[config.mk]
export PLATFORM = ihp-sg13g2
export DESIGN_NAME = writeback_arbiter_flat
export DESIGN_NICKNAME = d
export VERILOG_FILES = /design/src/rtl/writeback_arbiter_if.sv /design/src/rtl/writeback_arbiter.sv /design/src/flat_wrapper.sv
export SDC_FILE = /design/constraint.sdc
export NUM_CORES = 1
export LEC_CHECK = 0
export ABC_AREA = 1
export BUFFER_PORTS_ARGS = -buffer_cell sg13g2_buf_2
export CAP_MARGIN = 5
export CORE_UTILIZATION = 40
export CTS_BUF_LIST = sg13g2_buf_4
export DETAILED_ROUTE_END_ITERATION = 10
export HOLD_SLACK_MARGIN = 0.08
export PLACE_DENSITY = 0.57
export SETUP_SLACK_MARGIN = 0.4
export SLEW_MARGIN = 25
export SYNTH_ARGS = -nofsm -noshare
export SYNTH_HDL_FRONTEND = slang
export SYNTH_SLANG_ARGS = --single-unit
[constraint.sdc]
create_clock -name clock -period 3.3 [get_ports clock]
set_clock_uncertainty 0.2 [all_clocks]
set_input_delay 0.825 -clock clock [delete_from_list [all_inputs] [get_ports clock]]
set_output_delay 0.825 -clock clock [all_outputs]
set_load 0.005 [all_outputs]
[src/rtl/writeback_arbiter_if.sv]
// writeback_arbiter_if: ALU/load/issue inputs, scoreboard queries and register-file write port
interface writeback_arbiter_if;
  logic        alu_valid;
  logic [4:0]  alu_rd;
  logic [31:0] alu_data;
  logic        load_valid;
  logic        load_ready;
  logic [4:0]  load_rd;
  logic [31:0] load_data;
  logic        issue_valid;
  logic [4:0]  issue_rd;
  logic [4:0]  query_rs1;
  logic [4:0]  query_rs2;
  logic [4:0]  query_rd;
  logic        busy_rs1;
  logic        busy_rs2;
  logic        busy_rd;
  logic        write_enable;
  logic [4:0]  write_addr;
  logic [31:0] write_data;
  modport slave (
    input  alu_valid, alu_rd, alu_data, load_valid, load_rd, load_data,
           issue_valid, issue_rd, query_rs1, query_rs2, query_rd,
    output load_ready, busy_rs1, busy_rs2, busy_rd, write_enable, write_addr, write_data
  );
  modport master (
    output alu_valid, alu_rd, alu_data, load_valid, load_rd, load_data,
           issue_valid, issue_rd, query_rs1, query_rs2, query_rd,
    input  load_ready, busy_rs1, busy_rs2, busy_rd, write_enable, write_addr, write_data
  );
endinterface

[src/rtl/writeback_arbiter.sv]
// writeback_arbiter: ALU-priority merge of ALU and FIFO-buffered load results onto one register-file write port, with pending-load scoreboard; WB_LOAD_BYPASS_EN lets a load skip the empty FIFO
module writeback_arbiter #(
  parameter int DEPTH = 4
) (
  input logic clock,
  input logic async_reset,
  writeback_arbiter_if.slave wb
);
  localparam int AW = $clog2(DEPTH);
  localparam logic [AW:0] FULL = (AW+1)'(DEPTH);
  logic [4:0]    fifo_rd   [DEPTH];
  logic [31:0]   fifo_data [DEPTH];
  logic [AW-1:0] wr_ptr, rd_ptr;
  logic [AW:0]   count;
  logic [31:0]   pending, pending_next, set_mask, clr_mask;
  logic          push, pop, bypass, fifo_push, sel_valid;
  logic [4:0]    sel_rd;
  logic [31:0]   sel_data;
  logic          we_q;
  logic [4:0]    addr_q;
  logic [31:0]   data_q;
  assign wb.load_ready   = count != FULL;
  assign push            = wb.load_valid && wb.load_ready;
  assign pop             = !wb.alu_valid && count != '0;
`ifdef WB_LOAD_BYPASS_EN
  assign bypass          = !wb.alu_valid && count == '0 && push;
`else
  assign bypass          = 1'b0;
`endif
  assign fifo_push       = push && !bypass;
  assign wb.busy_rs1     = pending[wb.query_rs1];
  assign wb.busy_rs2     = pending[wb.query_rs2];
  assign wb.busy_rd      = pending[wb.query_rd];
  assign wb.write_enable = we_q;
  assign wb.write_addr   = addr_q;
  assign wb.write_data   = data_q;
  // Pick the winning result (ALU > FIFO head > bypassed load) and the scoreboard update; a same-cycle set overrides the clear
  always_comb begin
    sel_valid    = wb.alu_valid || pop || bypass;
    sel_rd       = wb.alu_valid ? wb.alu_rd : pop ? fifo_rd[rd_ptr] : wb.load_rd;
    sel_data     = wb.alu_valid ? wb.alu_data : pop ? fifo_data[rd_ptr] : wb.load_data;
    clr_mask     = (pop || bypass) ? (32'd1 << sel_rd) : 32'd0;
    set_mask     = wb.issue_valid ? (32'd1 << wb.issue_rd) : 32'd0;
    pending_next = ((pending & ~clr_mask) | set_mask) & ~32'd1;
  end
  // Load FIFO storage; contents need no reset because count gates every read
  always_ff @(posedge clock) begin
    if (fifo_push) begin
      fifo_rd[wr_ptr]   <= wb.load_rd;
      fifo_data[wr_ptr] <= wb.load_data;
    end
  end
  // FIFO pointers and occupancy; pointers wrap naturally since DEPTH is a power of two
  always_ff @(posedge clock or posedge async_reset) begin
    if (async_reset) begin
      wr_ptr <= '0;
      rd_ptr <= '0;
      count  <= '0;
    end else begin
      wr_ptr <= wr_ptr + AW'(fifo_push);
      rd_ptr <= rd_ptr + AW'(pop);
      count  <= count + (AW+1)'(fifo_push) - (AW+1)'(pop);
    end
  end
  // Pending-load scoreboard
  always_ff @(posedge clock or posedge async_reset) begin
    if (async_reset) pending <= '0;
    else pending <= pending_next;
  end
  // Registered write port; x0 results are consumed but never strobe, idle cycles hold address and data
  always_ff @(posedge clock or posedge async_reset) begin
    if (async_reset) begin
      we_q   <= 1'b0;
      addr_q <= '0;
      data_q <= '0;
    end else if (sel_valid) begin
      we_q   <= sel_rd != 5'd0;
      addr_q <= sel_rd;
      data_q <= sel_data;
    end else begin
      we_q   <= 1'b0;
    end
  end
endmodule

[src/flat_wrapper.sv]
// flat-port wrapper written by rule: the top's interface ports become plain ports
module writeback_arbiter_flat 
#(
  parameter int DEPTH = 4
)
  (clock, async_reset, wb_alu_valid, wb_alu_rd, wb_alu_data, wb_load_valid, wb_load_rd, wb_load_data, wb_issue_valid, wb_issue_rd, wb_query_rs1, wb_query_rs2, wb_query_rd, wb_load_ready, wb_busy_rs1, wb_busy_rs2, wb_busy_rd, wb_write_enable, wb_write_addr, wb_write_data);
  writeback_arbiter_if wb_i ();
  input logic clock;
  input logic async_reset;
  input wire logic [$bits(wb_i.alu_valid)-1:0] wb_alu_valid;
  input wire logic [$bits(wb_i.alu_rd)-1:0] wb_alu_rd;
  input wire logic [$bits(wb_i.alu_data)-1:0] wb_alu_data;
  input wire logic [$bits(wb_i.load_valid)-1:0] wb_load_valid;
  input wire logic [$bits(wb_i.load_rd)-1:0] wb_load_rd;
  input wire logic [$bits(wb_i.load_data)-1:0] wb_load_data;
  input wire logic [$bits(wb_i.issue_valid)-1:0] wb_issue_valid;
  input wire logic [$bits(wb_i.issue_rd)-1:0] wb_issue_rd;
  input wire logic [$bits(wb_i.query_rs1)-1:0] wb_query_rs1;
  input wire logic [$bits(wb_i.query_rs2)-1:0] wb_query_rs2;
  input wire logic [$bits(wb_i.query_rd)-1:0] wb_query_rd;
  output wire logic [$bits(wb_i.load_ready)-1:0] wb_load_ready;
  output wire logic [$bits(wb_i.busy_rs1)-1:0] wb_busy_rs1;
  output wire logic [$bits(wb_i.busy_rs2)-1:0] wb_busy_rs2;
  output wire logic [$bits(wb_i.busy_rd)-1:0] wb_busy_rd;
  output wire logic [$bits(wb_i.write_enable)-1:0] wb_write_enable;
  output wire logic [$bits(wb_i.write_addr)-1:0] wb_write_addr;
  output wire logic [$bits(wb_i.write_data)-1:0] wb_write_data;
  assign wb_i.alu_valid = wb_alu_valid;
  assign wb_i.alu_rd = wb_alu_rd;
  assign wb_i.alu_data = wb_alu_data;
  assign wb_i.load_valid = wb_load_valid;
  assign wb_i.load_rd = wb_load_rd;
  assign wb_i.load_data = wb_load_data;
  assign wb_i.issue_valid = wb_issue_valid;
  assign wb_i.issue_rd = wb_issue_rd;
  assign wb_i.query_rs1 = wb_query_rs1;
  assign wb_i.query_rs2 = wb_query_rs2;
  assign wb_i.query_rd = wb_query_rd;
  assign wb_load_ready = wb_i.load_ready;
  assign wb_busy_rs1 = wb_i.busy_rs1;
  assign wb_busy_rs2 = wb_i.busy_rs2;
  assign wb_busy_rd = wb_i.busy_rd;
  assign wb_write_enable = wb_i.write_enable;
  assign wb_write_addr = wb_i.write_addr;
  assign wb_write_data = wb_i.write_data;
  writeback_arbiter #(.DEPTH(DEPTH)) u_core (.clock(clock), .async_reset(async_reset), .wb(wb_i));
endmodule
* Word level (Yosys, flattened, before mapping) *
Memory sizes are Yosys's and may differ from the RTL's.
Cells that the tools add are included.

storage, ports and cells
  flip-flop bits (word level) = 76
  RAM bits = 148
  bits of input ports = 99
  output and inout bits = 42
  logic and storage cells = 43
  memories = 2

memories
  memory            words  width  rd ports  clocked after memory_dff  write ports  RTL line                 source
  u_core.fifo_data  4      32     1         0                         1            writeback_arbiter.sv:12  logic [31:0] fifo_data [DEPTH];
  u_core.fifo_rd    4      5      1         0                         1            writeback_arbiter.sv:11  logic [4:0] fifo_rd [DEPTH];

operators by class
  add/sub/neg operators = 4
  $lt $le $gt $ge = 3
  equality and inequality tests = 1
  shifts and indexed selects = 2
  multiplexer cells = 15
  bitwise gates (word level) = 3
  reduce and logical (&&, ||, !) cells = 6

operators by type and width
  cell                  count
  $mux 32               4
  $shl 1x5->32 const A  2
  $and 32x32->32        1
  $not 32->32           1
  $or 32x32->32         1
  $lt 5x6->1 const B    3
  $bmux 1 s5            3
  $mux 5                2
  $mux 1                6
  $reduce_bool 5->1     1
  $add 2x1->2           2
  $add 3x1->3           1
  $ne 3x3->1 const B    1
  $reduce_bool 3->1     1
  $sub 3x1->3           1
  $logic_and 1x1->1     2
  $logic_not 1->1       1
  $logic_or 1x1->1      1

* Logic depth before layout (Yosys ltp) *
Gate-level depths: netlist of the first run.

  depth in word-level cells = 9
  mapped depth = 12
  depth with buffers taken out = 11

* Worst setup path after synthesis of the first run *
No wires, ideal clock.

  path kind = in2out
  from = input wb_query_rs2[2]
  to = output wb_busy_rs2
  arrival time = 1.514 ns
  required time = 2.275 ns
  setup slack = 0.761 ns
  stages = 8
  path buffers = 2
  cell sequence = buf_1 > buf_1 > a21oi_1 > o21ai_1 > nand3_1 > nand3_1 > and2_1 > a21oi_1

on the way
  word-level cells in the longest chain between the ends = 2

RTL lines
  element                       RTL line                 source
  from (decl)                   flat_wrapper.sv:19       input wire logic [$bits(wb_i.query_rs2)-1:0] wb_query_rs2;
  $bmux 1 s5                    writeback_arbiter.sv:32  assign wb.busy_rs2 = pending[wb.query_rs2];
  $mux 1 (not written as such)  writeback_arbiter.sv:32
  to (decl)                     flat_wrapper.sv:23       output wire logic [$bits(wb_i.busy_rs2)-1:0] wb_busy_rs2;

No other way between the ends. The select of a mux whose other input is x is not followed.

* Worst setup path in the final report of the first run *
  from = input wb_query_rs1[2]
  to = output wb_busy_rs1

on the way
  word-level cells in the longest chain between the ends = 2

RTL lines
  element                       RTL line                 source
  from (decl)                   flat_wrapper.sv:18       input wire logic [$bits(wb_i.query_rs1)-1:0] wb_query_rs1;
  $bmux 1 s5                    writeback_arbiter.sv:31  assign wb.busy_rs1 = pending[wb.query_rs1];
  $mux 1 (not written as such)  writeback_arbiter.sv:31
  to (decl)                     flat_wrapper.sv:22       output wire logic [$bits(wb_i.busy_rs1)-1:0] wb_busy_rs1;

No other way between the ends. The select of a mux whose other input is x is not followed.

==> metrics.md, run 1 <==
| Metric | Value |
|---|---|
| Max-fanout violation count | 0 |
| # setup viols final | 0 |
| Status | finished clean |
| YS warnings | 1 |
| PortBufs | 140 |
| Worst skew pair latency | 0.39 ns |
| Clock Sinks | 224 |
| Clk slew on worst S/H paths | 0.04 ns |
| Via-to-Cell Ratio | 5.74 |
| Crit. End Element | primary output |
| Final wirelength | roughly 45,000 um |
| Worst hold path class | register to register |
| Pin count of the biggest net entering global routing | 9 |
| Post-Synthesis Cells | 1,354 |
| R2r endpoint | u_core.pending[30] |
| FP Rows | 59 |
| Reg2Reg Depth | 11 |
| Fin crit share | 0.847 |
| Remaining global-route overflow | 0 |
| DRC viols | 0 |
| Max-slew headroom at the worst pin | 0.844 |
| Number of global-route vias before repair | 10,500 |
| Hold_buf cts | 0 |
| H-tree depth | 3 |
| Slew Limit Fails | 0 |
| Max clock buf depth | 3 |
| Flop2flop setup slack | 1.31 ns |
| Setup bufs post-CTS | 0 |
| Crit path time final | ~2.8 ns |
| Maxcap violations | 0 |
| Final number of hold-violating endpoints | 0 |
| Most frequent cell after synthesis | nand2_1 |
| Ant. Diodes | 0 |
| Core Area | 50,400 um2 |
| RSZ-0062 raised after global routing | false |
| Area delta synth->final | 16.5% |
| CTS tree | done |
| Metal4 WL post-DR | around 950 um |
| Synthesized area | slightly above 20,000 um2 |
| Metal2 usage | 0.196 |
| Metal3 Wirelength | about 22,000 um |
| Final #Nets | roughly 1,800 |
| Startpoint Class | input pin |
| Post-CTS sizing | 0 |
| Cell taking the most area after synthesis | dfrbpq_1 |
| Synth Area per Inst | roughly 15 um2 |
| Pwr dens | 411 nW/um2 |
| Maximum clock rate | 358 MHz |
| Placer congestion estimate | 0.521 |
| Routed Metal2 length | about 22,000 um |
| Worst Path Arrival | 1.77 ns |
| Post-route ant nets | 0 |
| GR Util Metal3 | 0.151 |
| Worst Hold End | u_core.fifo_data[1][11] |
| Die X | approximately 260 um |
| First-pass GRT wire length | 69,700 um |
| Multi-input gate area | around 8000 um2 |
| Reg area | 11,000 um2 |
| Most crowded layer after global routing | Metal2 |
| Gr usage total | 0.0859 |
| Worst Max-Slew Pin Slew | 0.390 ns |
| Sequential fraction of the synthesis area | 0.534 |
| Tap Count | 0 |
| Critical R2R Launch | u_core.rd_ptr[0] |
| Share of cells above drive strength 1 | 0.127 |
| Synth top cells by count | nand2_1 (297), o21ai_1 (256), dfrbpq_1 (224), a21oi_1 (120), inv_1 (110) |
| CTS Root Buffer Type | buf_4 |
| Top-level port count | 141 |
| Dominant synthesized flop cell | dfrbpq_1 |
| Grt Metal4 use | 0.000440 |
| Fill cell count | 3,125 |
| Crit path kind | input pin to primary output |
| TNS Setup | 0 ns |
| Drt wl/cell | 25.7 um |
| Starting Density | 0.408 |
| Routed via count | 10,100 |
| Worst path required time | between 2 and 2.5 ns |
| Leakage | approximately 1700 nW |
| Synth unique cells | 30 |
| Die area | 68,500 um2 |
| Peak supply drop | 16.7 mV |
| DIE HEIGHT | about 260 um |
| Antenna violations before repair | 0 |
| DR pass1 iterations | 5 |
| Final core utilization | 0.475 |
| Top-area cell type share of the netlist area | 0.534 |
| Hold wc startpoint | u_core.fifo_data[1][11] |
| Worst Hold Depth | 2 |
| Post-DP HPWL | 35,200 um |
| Synth top area cells | dfrbpq_1 (53%), o21ai_1 (11%), nand2_1 (10%) |
| Critical-path maximum fanout | 8 |
| Yosys reg bits | between 200 and 250 |
| Drt first-iter violations | 493 |
| TritonCTS Buffers | 50 |
==> area by class of cell <==
cell class / instances / area share
Multi-Input combinational cell: 915 / 0.336
Inverter: 113 / 0.0261
Sequential cell: 224 / 0.458
Clock buffer: 57 / 0.0345
Tie cell: 148 / 0.0448
Timing Repair Buffer: 280 / 0.0959
Clock inverter: 19 / 0.00500
==> logic make-up (layout without fill, tap and decap cells) <==
| family | count (synthesis) | count (layout) | synth area share |
|---|---|---|---|
| AOI/OAI and AO/OA | 448 | 448 | 0.207 |
| xor gates and xnor gates | 8 | 8 | 0.00565 |
| buffers and inverters | 214 | 469 | 0.0752 |
| DFF | 224 | 224 | 0.534 |
| other | 1 | 148 | 0.000353 |
| and+or+nand+nor | 459 | 459 | 0.178 |
==> state kept, by name, indices dropped and copies added, names as in the netlist <==
name	flops
u_core.rd_ptr	2
u_core.pending	31
u_core.wb.write_addr	5
u_core.wr_ptr	2
u_core.wb.write_enable	1
u_core.count	3
u_core.fifo_data	128
u_core.fifo_rd	20
u_core.wb.write_data	32
==> worst max path at each step <==
stage | from | end | slack (ns) | depth (start not counted)
after floorplan | async_reset | u_core.count[0] | 0.75 | 1
after detailed placement | wb_query_rd[2] | wb_busy_rd | 0.46 | 13
after global routing | wb_query_rs1[2] | wb_busy_rs1 | 0.40 | 12
after CTS | wb_query_rd[2] | wb_busy_rd | 0.45 | 13
final | wb_query_rs1[2] | wb_busy_rs1 | 0.51 | 11
after global placement | wb_query_rd[2] | wb_busy_rd | 0.48 | 13
==> through the flow <==
| stage | hold slack, ns | std cells | total power, mW | setup WS (ns) | area, um2 |
|---|---|---|---|---|---|
| after floorplan | 0.0655 | 1501 | 7.61 | 0.746 | 21600 |
| after global placement | 0.0762 | 1680 | 8.51 | 0.481 | 23000 |
| after detailed placement | 0.0804 | 1680 | 8.56 | 0.459 | 23000 |
| after CTS | 0.0939 | 1756 | 9.90 | 0.453 | 24000 |
| after global routing | 0.103 | 1756 | 10.5 | 0.402 | 24000 |
| final | 0.0885 | 1756 | 9.86 | 0.505 | 24000 |
==> power breakdown <==
part,total [mW],internal [mW],switching [mW]
clock,1.35,0.655,0.695
sequential,5.87,5.38,0.497
combinational,2.64,0.978,1.66
total,9.86,7.01,2.85
==> routing by layer <==
layer,up-vias,share of wire
Metal1,5370,-
Metal2,4546,0.50
Metal3,163,0.48
Metal4,2,0.021
Metal5,-,0.00031
==> cells in the final DEF, fill, tap and decap left out <==
cell type    n
xnor2_1      6
dfrbpq_1   224
a22oi_1     35
nor2_2       5
buf_1      136
a21oi_2      3
inv_4        2
and2_1       2
nand2b_1     8
nand2_2      3
xor2_1       2
nand4_1     24
nand3_1     73
buf_2      143
nor2_1      23
tiehi      148
a21oi_1    120
inv_2        9
buf_4       58
nor2b_1      7
nand3b_1     2
a21o_1      34
o21ai_1    256
nor3_1      10
nand2_1    297
inv_1      121
and3_1       1
nor4_1       4
==> critical path, stage by stage <==
cell,delay (ns)
buf_2,0.06
buf_1,0.14
inv_1,0.07
buf_1,0.14
a21oi_1,0.09
o21ai_1,0.06
nand3_1,0.05
nand3_1,0.09
and2_1,0.09
a21oi_1,0.06
buf_2,0.08
Note: power is estimated with default switching activity, not from simulation.
==> inputs of run 2 (changes only) <==
==> constraint.sdc (replaced) <==
create_clock -name clock -period 2.9 [get_ports clock]
set_clock_uncertainty 0.2 [all_clocks]
set_input_delay 0.725 -clock clock [delete_from_list [all_inputs] [get_ports clock]]
set_output_delay 0.725 -clock clock [all_outputs]
set_load 0.005 [all_outputs]
==> metrics.md, run 2 (synthesis gave the netlist of run 1 again) <==
| Metric | Value |
|---|---|
| Area delta synth->final | 17.9% |
| Max clock buf depth | 3 (unchanged) |
| Post-route ant nets | 0 (unchanged) |
| First-pass GRT wire length | 70,300 um (+0.81%) |
| Final cell count without fillers | 1,768 (+0.68%) |
| Worst Max-Slew Pin Slew | 0.371 ns (-0.0199 ns) |
| Placer congestion estimate | 0.525 (+0.71%) |
| DIE HEIGHT | 262 um (unchanged) |
| Top-level port count | 141 (unchanged) |
| Maximum clock rate | 402 MHz |
| Number of global-route vias before repair | 10,600 (+0.66%) |
| Worst Path Arrival | 1.56 ns (-0.21 ns) |
| Metal4 WL post-DR | 936 um (-1.5%) |
| Crit. End Element | primary output |
| # setup viols final | 0 (unchanged) |
| Drt first-iter violations | 474 (-3.9%) |
| DRC viols | 0 (unchanged) |
| Slew Limit Fails | 0 (unchanged) |
| Die X | 262 um (unchanged) |
| H-tree depth | 3 (unchanged) |
| Post-DP HPWL | 35,300 um (+0.43%) |
| CTS tree | done |
| Startpoint Class | input pin |
| Via-to-Cell Ratio | 5.76 (+0.26%) |
| TritonCTS Buffers | 51 (+2.0%) |
| Starting Density | 0.408 (unchanged) |
| Metal3 Wirelength | 21,400 um (-1.4%) |
| Ant. Diodes | 0 (unchanged) |
| Share of cells above drive strength 1 | 0.137 (+0.0105) |
| RSZ-0062 raised after global routing | true |
| Core Area | 50,400 um2 (unchanged) |
| Worst hold path class | register to register |
| Pwr dens | 465 nW/um2 (+13%) |
| Final number of hold-violating endpoints | 0 (unchanged) |
| Crit path kind | input pin to primary output |
| Worst hold margin | 0.0890 ns (+0.000489 ns) |
| Clock Sinks | 224 (unchanged) |
| Max-slew headroom at the worst pin | 0.852 (+0.00792) |
| Leakage | 1710 nW (-1.1%) |
| PortBufs | 140 (unchanged) |
| Routed Metal2 length | 23,400 um (+4.8%) |
| Crit-path max cell delay | 0.10 ns (-0.04 ns) |
| Pin count of the biggest net entering global routing | 9 (unchanged) |
| Final #Nets | 1,840 (+0.49%) |
| Hold_buf cts | 0 (unchanged) |
| CP max stage cell | buf_4 |
| CTS Root Buffer Type | buf_4 |
| Delay-heaviest family, CP | buffers and inverters |
| Fin crit share | 0.858 |
| Crit path time final | 2.49 ns |
| # placed instances | 1,688 (+0.48%) |
| Largest reg by FF count | u_core.fifo_data |
| Status | finished clean |
| Setup ws final | 0.411 ns (-0.0943 ns) |
| Critical-path maximum fanout | 8 (unchanged) |
| Clk slew on worst S/H paths | 0.04 ns (about the same) |
| Worst skew pair latency | 0.39 ns (about the same) |
| Max-fanout violation count | 0 (unchanged) |
| Crit-path cells | buf_4, buf_8, inv_1, buf_4, a21oi_1, o21ai_1, nand3_1, nand3_1, and2_1, a21oi_1, buf_2 |
| Peak supply drop | 12.9 mV (-23%) |
| Commonest cells after routing, fill and taps aside | nand2_1 (297), o21ai_1 (256), dfrbpq_1 (224), tiehi (148), buf_2 (139) |
| Worst path required time | 1.98 ns (-0.29 ns) |
| TNS Setup | 0 ns (unchanged) |
| Drt wl/cell | 25.9 um (+0.96%) |
| Remaining global-route overflow | 0 (unchanged) |
| DR pass1 iterations | 4 (-1) |
| Gr usage total | 0.0862 (+0.000278) |
| DP Worst Slack | 0.335 ns (-0.123 ns) |
| Max reg flops | 128 (unchanged) |
| Die area | 68,500 um2 (unchanged) |
| Worst Path Buf+Inv | 5 (unchanged) |
| Commonest non-fill, non-tap cell in the layout | nand2_1 |
| Tap Count | 0 (unchanged) |
| Antenna violations before repair | 0 (unchanged) |
| FP Rows | 59 (unchanged) |
| Final wirelength | 45,800 um (+1.6%) |
| Maxcap violations | 0 (unchanged) |
| Routed via count | 10,200 (+0.94%) |
| Fill cell count | 3,138 (+0.42%) |
## run 2: metal layers
layer / up-vias / part of all wire / GRT usage
Metal5: - / 0.00011 / 0
Metal4: 5 / 0.020 / 0
Metal3: 152 / 0.47 / 0.148
Metal2: 4632 / 0.51 / 0.202
Metal1: 5387 / - / -
## run 2: area by class of cell
type                            instances  area (um2)  area share
Timing Repair Buffer                  288        2520       0.104
Tie cell                              148        1070      0.0443
Multi-Input combinational cell        915        8070       0.333
Inverter                              113         639      0.0263
Clock inverter                         23         147     0.00606
Clock buffer                           57         827      0.0341
Sequential cell                       224       11000       0.452
## run 2: worst min-delay path: cells and delay by family, from the launching register on
family / cells / cell delay [ns]
simple gates: 1 / 0.04
flops: 1 / 0.18
compound gates: 1 / 0.04
## run 2: power by group
part | internal [mW] | switching, mW
registers | 6.12 | 0.569
logic | 1.14 | 1.91
clock network | 0.752 | 0.796
total | 8.01 | 3.27
## run 2: path summary, 6_finish.rpt
path	from	to	slack [ns]	cells past startpoint
min	u_core.fifo_data[3][25]	u_core.fifo_data[3][25]	0.09	2
max reg2reg	u_core.rd_ptr[0]	u_core.pending[30]	1.03	10
max	wb_query_rs1[2]	wb_busy_rs1	0.41	11
max in group asynchronous	async_reset	u_core.rd_ptr[0]	1.37	4
min reg2reg	u_core.fifo_data[3][25]	u_core.fifo_data[3][25]	0.09	2
min in group asynchronous	async_reset	u_core.pending[27]	0.52	2
## run 2: through the flow
stage	util	area, um2	power [mW]
2_1_floorplan	-	21600	8.67
3_3_place_gp	0.457	23100	9.70
3_5_place_dp	0.457	23100	9.75
4_1_cts	0.477	24000	11.3
5_1_grt	0.481	24300	12.0
6_report	0.481	24300	11.3
## run 2: repair_timing
item | in CTS | in global routing
resized for setup | 5 | 39
setup endpoints to repair | 3 | 3
pin swaps | 0 | 6
setup buffers | 0 | 0
==> inputs of run 3 (changes only) <==
--- a/config.mk
+++ b/config.mk
@@ -7,12 +7,12 @@
 export LEC_CHECK = 0
 export ABC_AREA = 1
 export BUFFER_PORTS_ARGS = -buffer_cell sg13g2_buf_2
-export CAP_MARGIN = 5
 export CORE_UTILIZATION = 40
 export CTS_BUF_LIST = sg13g2_buf_4
 export DETAILED_ROUTE_END_ITERATION = 10
 export HOLD_SLACK_MARGIN = 0.08
 export PLACE_DENSITY = 0.57
+export RECOVER_POWER = 50
 export SETUP_SLACK_MARGIN = 0.4
 export SLEW_MARGIN = 25
 export SYNTH_ARGS = -nofsm -noshare
==> metrics.md, run 3 (synthesis gave the netlist of run 1 again) <==
| Metric | Value |
|---|---|
| PortBufs | 140 (unchanged) |
| Worst Max-Slew Pin Slew | 0.360 ns (-0.0101 ns) |
| Final cell count without fillers | 1,768 (unchanged) |
| Die X | 262 um (unchanged) |
| Worst setup path start | wb_query_rs1[2] |
| CTS Root Buffer Type | buf_4 |
| Maxcap violations | 0 (unchanged) |
| Commonest cells after routing, fill and taps aside | nand2_1 (297), o21ai_1 (256), dfrbpq_1 (224), buf_1 (173), tiehi (148) |
| DR pass1 iterations | 4 (unchanged) |
| Starting Density | 0.408 (unchanged) |
| Crit path time final | 2.50 ns (+0.0133 ns) |
| # placed instances | 1,688 (unchanged) |
| Remaining global-route overflow | 0 (unchanged) |
| Die area | 68,500 um2 (unchanged) |
| Number of global-route vias before repair | 10,600 (unchanged) |
| TritonCTS Buffers | 51 (unchanged) |
| Pin count of the biggest net entering global routing | 9 (unchanged) |
| Via-to-Cell Ratio | 5.75 (-0.15%) |
| Area delta synth->final | 17.5% |
| Routed via count | 10,200 (-0.15%) |
| Clk slew on worst S/H paths | 0.04 ns (about the same) |
| Tap Count | 0 (unchanged) |
| DP Worst Slack | 0.335 ns (unchanged) |
| Ant. Diodes | 0 (unchanged) |
| CP max stage cell | nand3_1 |
| Worst Path Arrival | 1.58 ns (+0.02 ns) |
| Hold wc startpoint | u_core.fifo_data[3][25] |
| FP Rows | 59 (unchanged) |
| Worst skew pair latency | 0.39 ns (about the same) |
| Largest reg by FF count | u_core.fifo_data |
| RSZ-0062 raised after global routing | true |
| Hold_buf cts | 0 (unchanged) |
| Crit. End Element | primary output |
| DIE HEIGHT | 262 um (unchanged) |
| Leakage | 1720 nW (about the same) |
| Metal3 Wirelength | 21,500 um (+0.37%) |
| Pwr dens | 465 nW/um2 (-0.12%) |
| CTS tree | done |
| Delay-heaviest family, CP | buffers and inverters |
| Peak supply drop | 12.9 mV (+0.34%) |
| Drt first-iter violations | 477 (+0.63%) |
| Crit path kind | input pin to primary output |
| Status | finished clean |
| Top-level port count | 141 (unchanged) |
| Crit-path max cell delay | 0.11 ns (about the same) |
| Fin crit share | 0.863 (+0.00459) |
| First-pass GRT wire length | 70,300 um (unchanged) |
| Startpoint Class | input pin |
| Post-route ant nets | 0 (unchanged) |
| Max clock buf depth | 3 (unchanged) |
| Setup bufs post-CTS | 0 (unchanged) |
| Critical R2R Launch | u_core.count[1] |
| Worst path required time | 1.98 ns (about the same) |
| Drt wl/cell | 25.9 um (about the same) |
| Final #Nets | 1,840 (unchanged) |
| Max reg flops | 128 (unchanged) |
| H-tree depth | 3 (unchanged) |
| Slew Limit Fails | 0 (unchanged) |
| Critical-path maximum fanout | 8 (unchanged) |
| Final wirelength | 45,800 um (about the same) |
| Max-fanout violation count | 0 (unchanged) |
| Gr usage total | 0.0862 (unchanged) |
| Share of cells above drive strength 1 | 0.113 (-0.0243) |
| Routed Metal2 length | 23,400 um (about the same) |
| Antenna violations before repair | 0 (unchanged) |
| Post-DP HPWL | 35,300 um (unchanged) |
| # setup viols final | 0 (unchanged) |
| Maximum clock rate | 400 MHz (-0.53%) |
| Placer congestion estimate | 0.525 (unchanged) |
| Worst Path Buf+Inv | 5 (unchanged) |
| Core Area | 50,400 um2 (unchanged) |
| Setup ws final | 0.398 ns (-0.0133 ns) |
| Metal4 WL post-DR | 889 um (-5.0%) |
| TNS Setup | 0 ns (unchanged) |
| Crit-path cells | buf_4, buf_8, inv_1, buf_4, a21oi_1, o21ai_1, nand3_1, nand3_1, and2_1, a21oi_1, buf_2 |
| Commonest non-fill, non-tap cell in the layout | nand2_1 |
| Clock Sinks | 224 (unchanged) |
| DRC viols | 0 (unchanged) |
| Max-slew headroom at the worst pin | 0.856 (+0.00404) |
| Final number of hold-violating endpoints | 0 (unchanged) |
| Worst hold path class | register to register |
-- run 3: cell types whose count changed in the layout (fill, tap and decap cells not counted) --
| cell | before | now |
|---|---|---|
| nor2_1 | 23 | 24 |
| buf_4 | 66 | 65 |
| buf_1 | 133 | 173 |
| nor2_2 | 5 | 4 |
| inv_2 | 10 | 9 |
| buf_2 | 139 | 100 |
| a21oi_1 | 115 | 116 |
| a21oi_2 | 8 | 7 |
| inv_1 | 121 | 122 |
-- run 3: path summary, 6_finish.rpt --
path | end | slack (ns) | cells after the start
max in group asynchronous | u_core.wb.write_data[31] | 1.37 | 4
setup reg to reg | u_core.fifo_data[1][31] | 0.99 | 8
min in group asynchronous | u_core.pending[27] | 0.52 | 2
hold reg to reg | u_core.fifo_data[3][25] | 0.09 | 2
hold / removal | u_core.fifo_data[3][25] | 0.09 | 2
setup / recovery | wb_busy_rs1 | 0.40 | 11
-- run 3: layout make-up --
cell class	count	area [um2]
Clock buffer	57	827
Sequential cell	224	11000
Tie cell	148	1070
Multi-Input combinational cell	915	8060
Fill cell	3155	26300
Clock inverter	23	147
Timing Repair Buffer	288	2440
Inverter	113	637
-- run 3: worst min-delay path, cell delays in order (launching register included) --
cell and delay [ns]:
dfrbpq_1 0.18, nand2_1 0.04, o21ai_1 0.04
-- run 3: per-layer routing --
layer	share of wire	GRT usage	vias to the layer above
Metal1	-	-	5386
Metal2	0.51	0.202	4639
Metal3	0.47	0.148	136
Metal4	0.019	0	0
Metal5	0	0	-
-- run 3: per-stage QoR --
stage	instance area, um2	power, mW	utilization	hold WS [ns]
4_1_cts	24000	11.3	0.477	0.0929
6_report	24200	11.2	0.479	0.0890
5_1_grt	24200	11.9	0.479	0.107
3_5_place_dp	23100	9.75	0.457	0.0809
2_1_floorplan	21600	8.67	-	0.0655
3_3_place_gp	23100	9.70	0.457	0.0768
-- run 3: report_power, final --
part           internal [mW]  switching [mW]  total, mW
registers               6.12           0.562       6.68
logic                   1.09            1.91       3.00
clock network          0.752           0.797       1.55
-- run 3: what timing repair did --
| action | 4_1_cts | 5_1_grt |
|---|---|---|
| endpoints found under the setup margin | 3 | 3 |
| pin swaps | 0 | 6 |
| resized for setup | 5 | 39 |
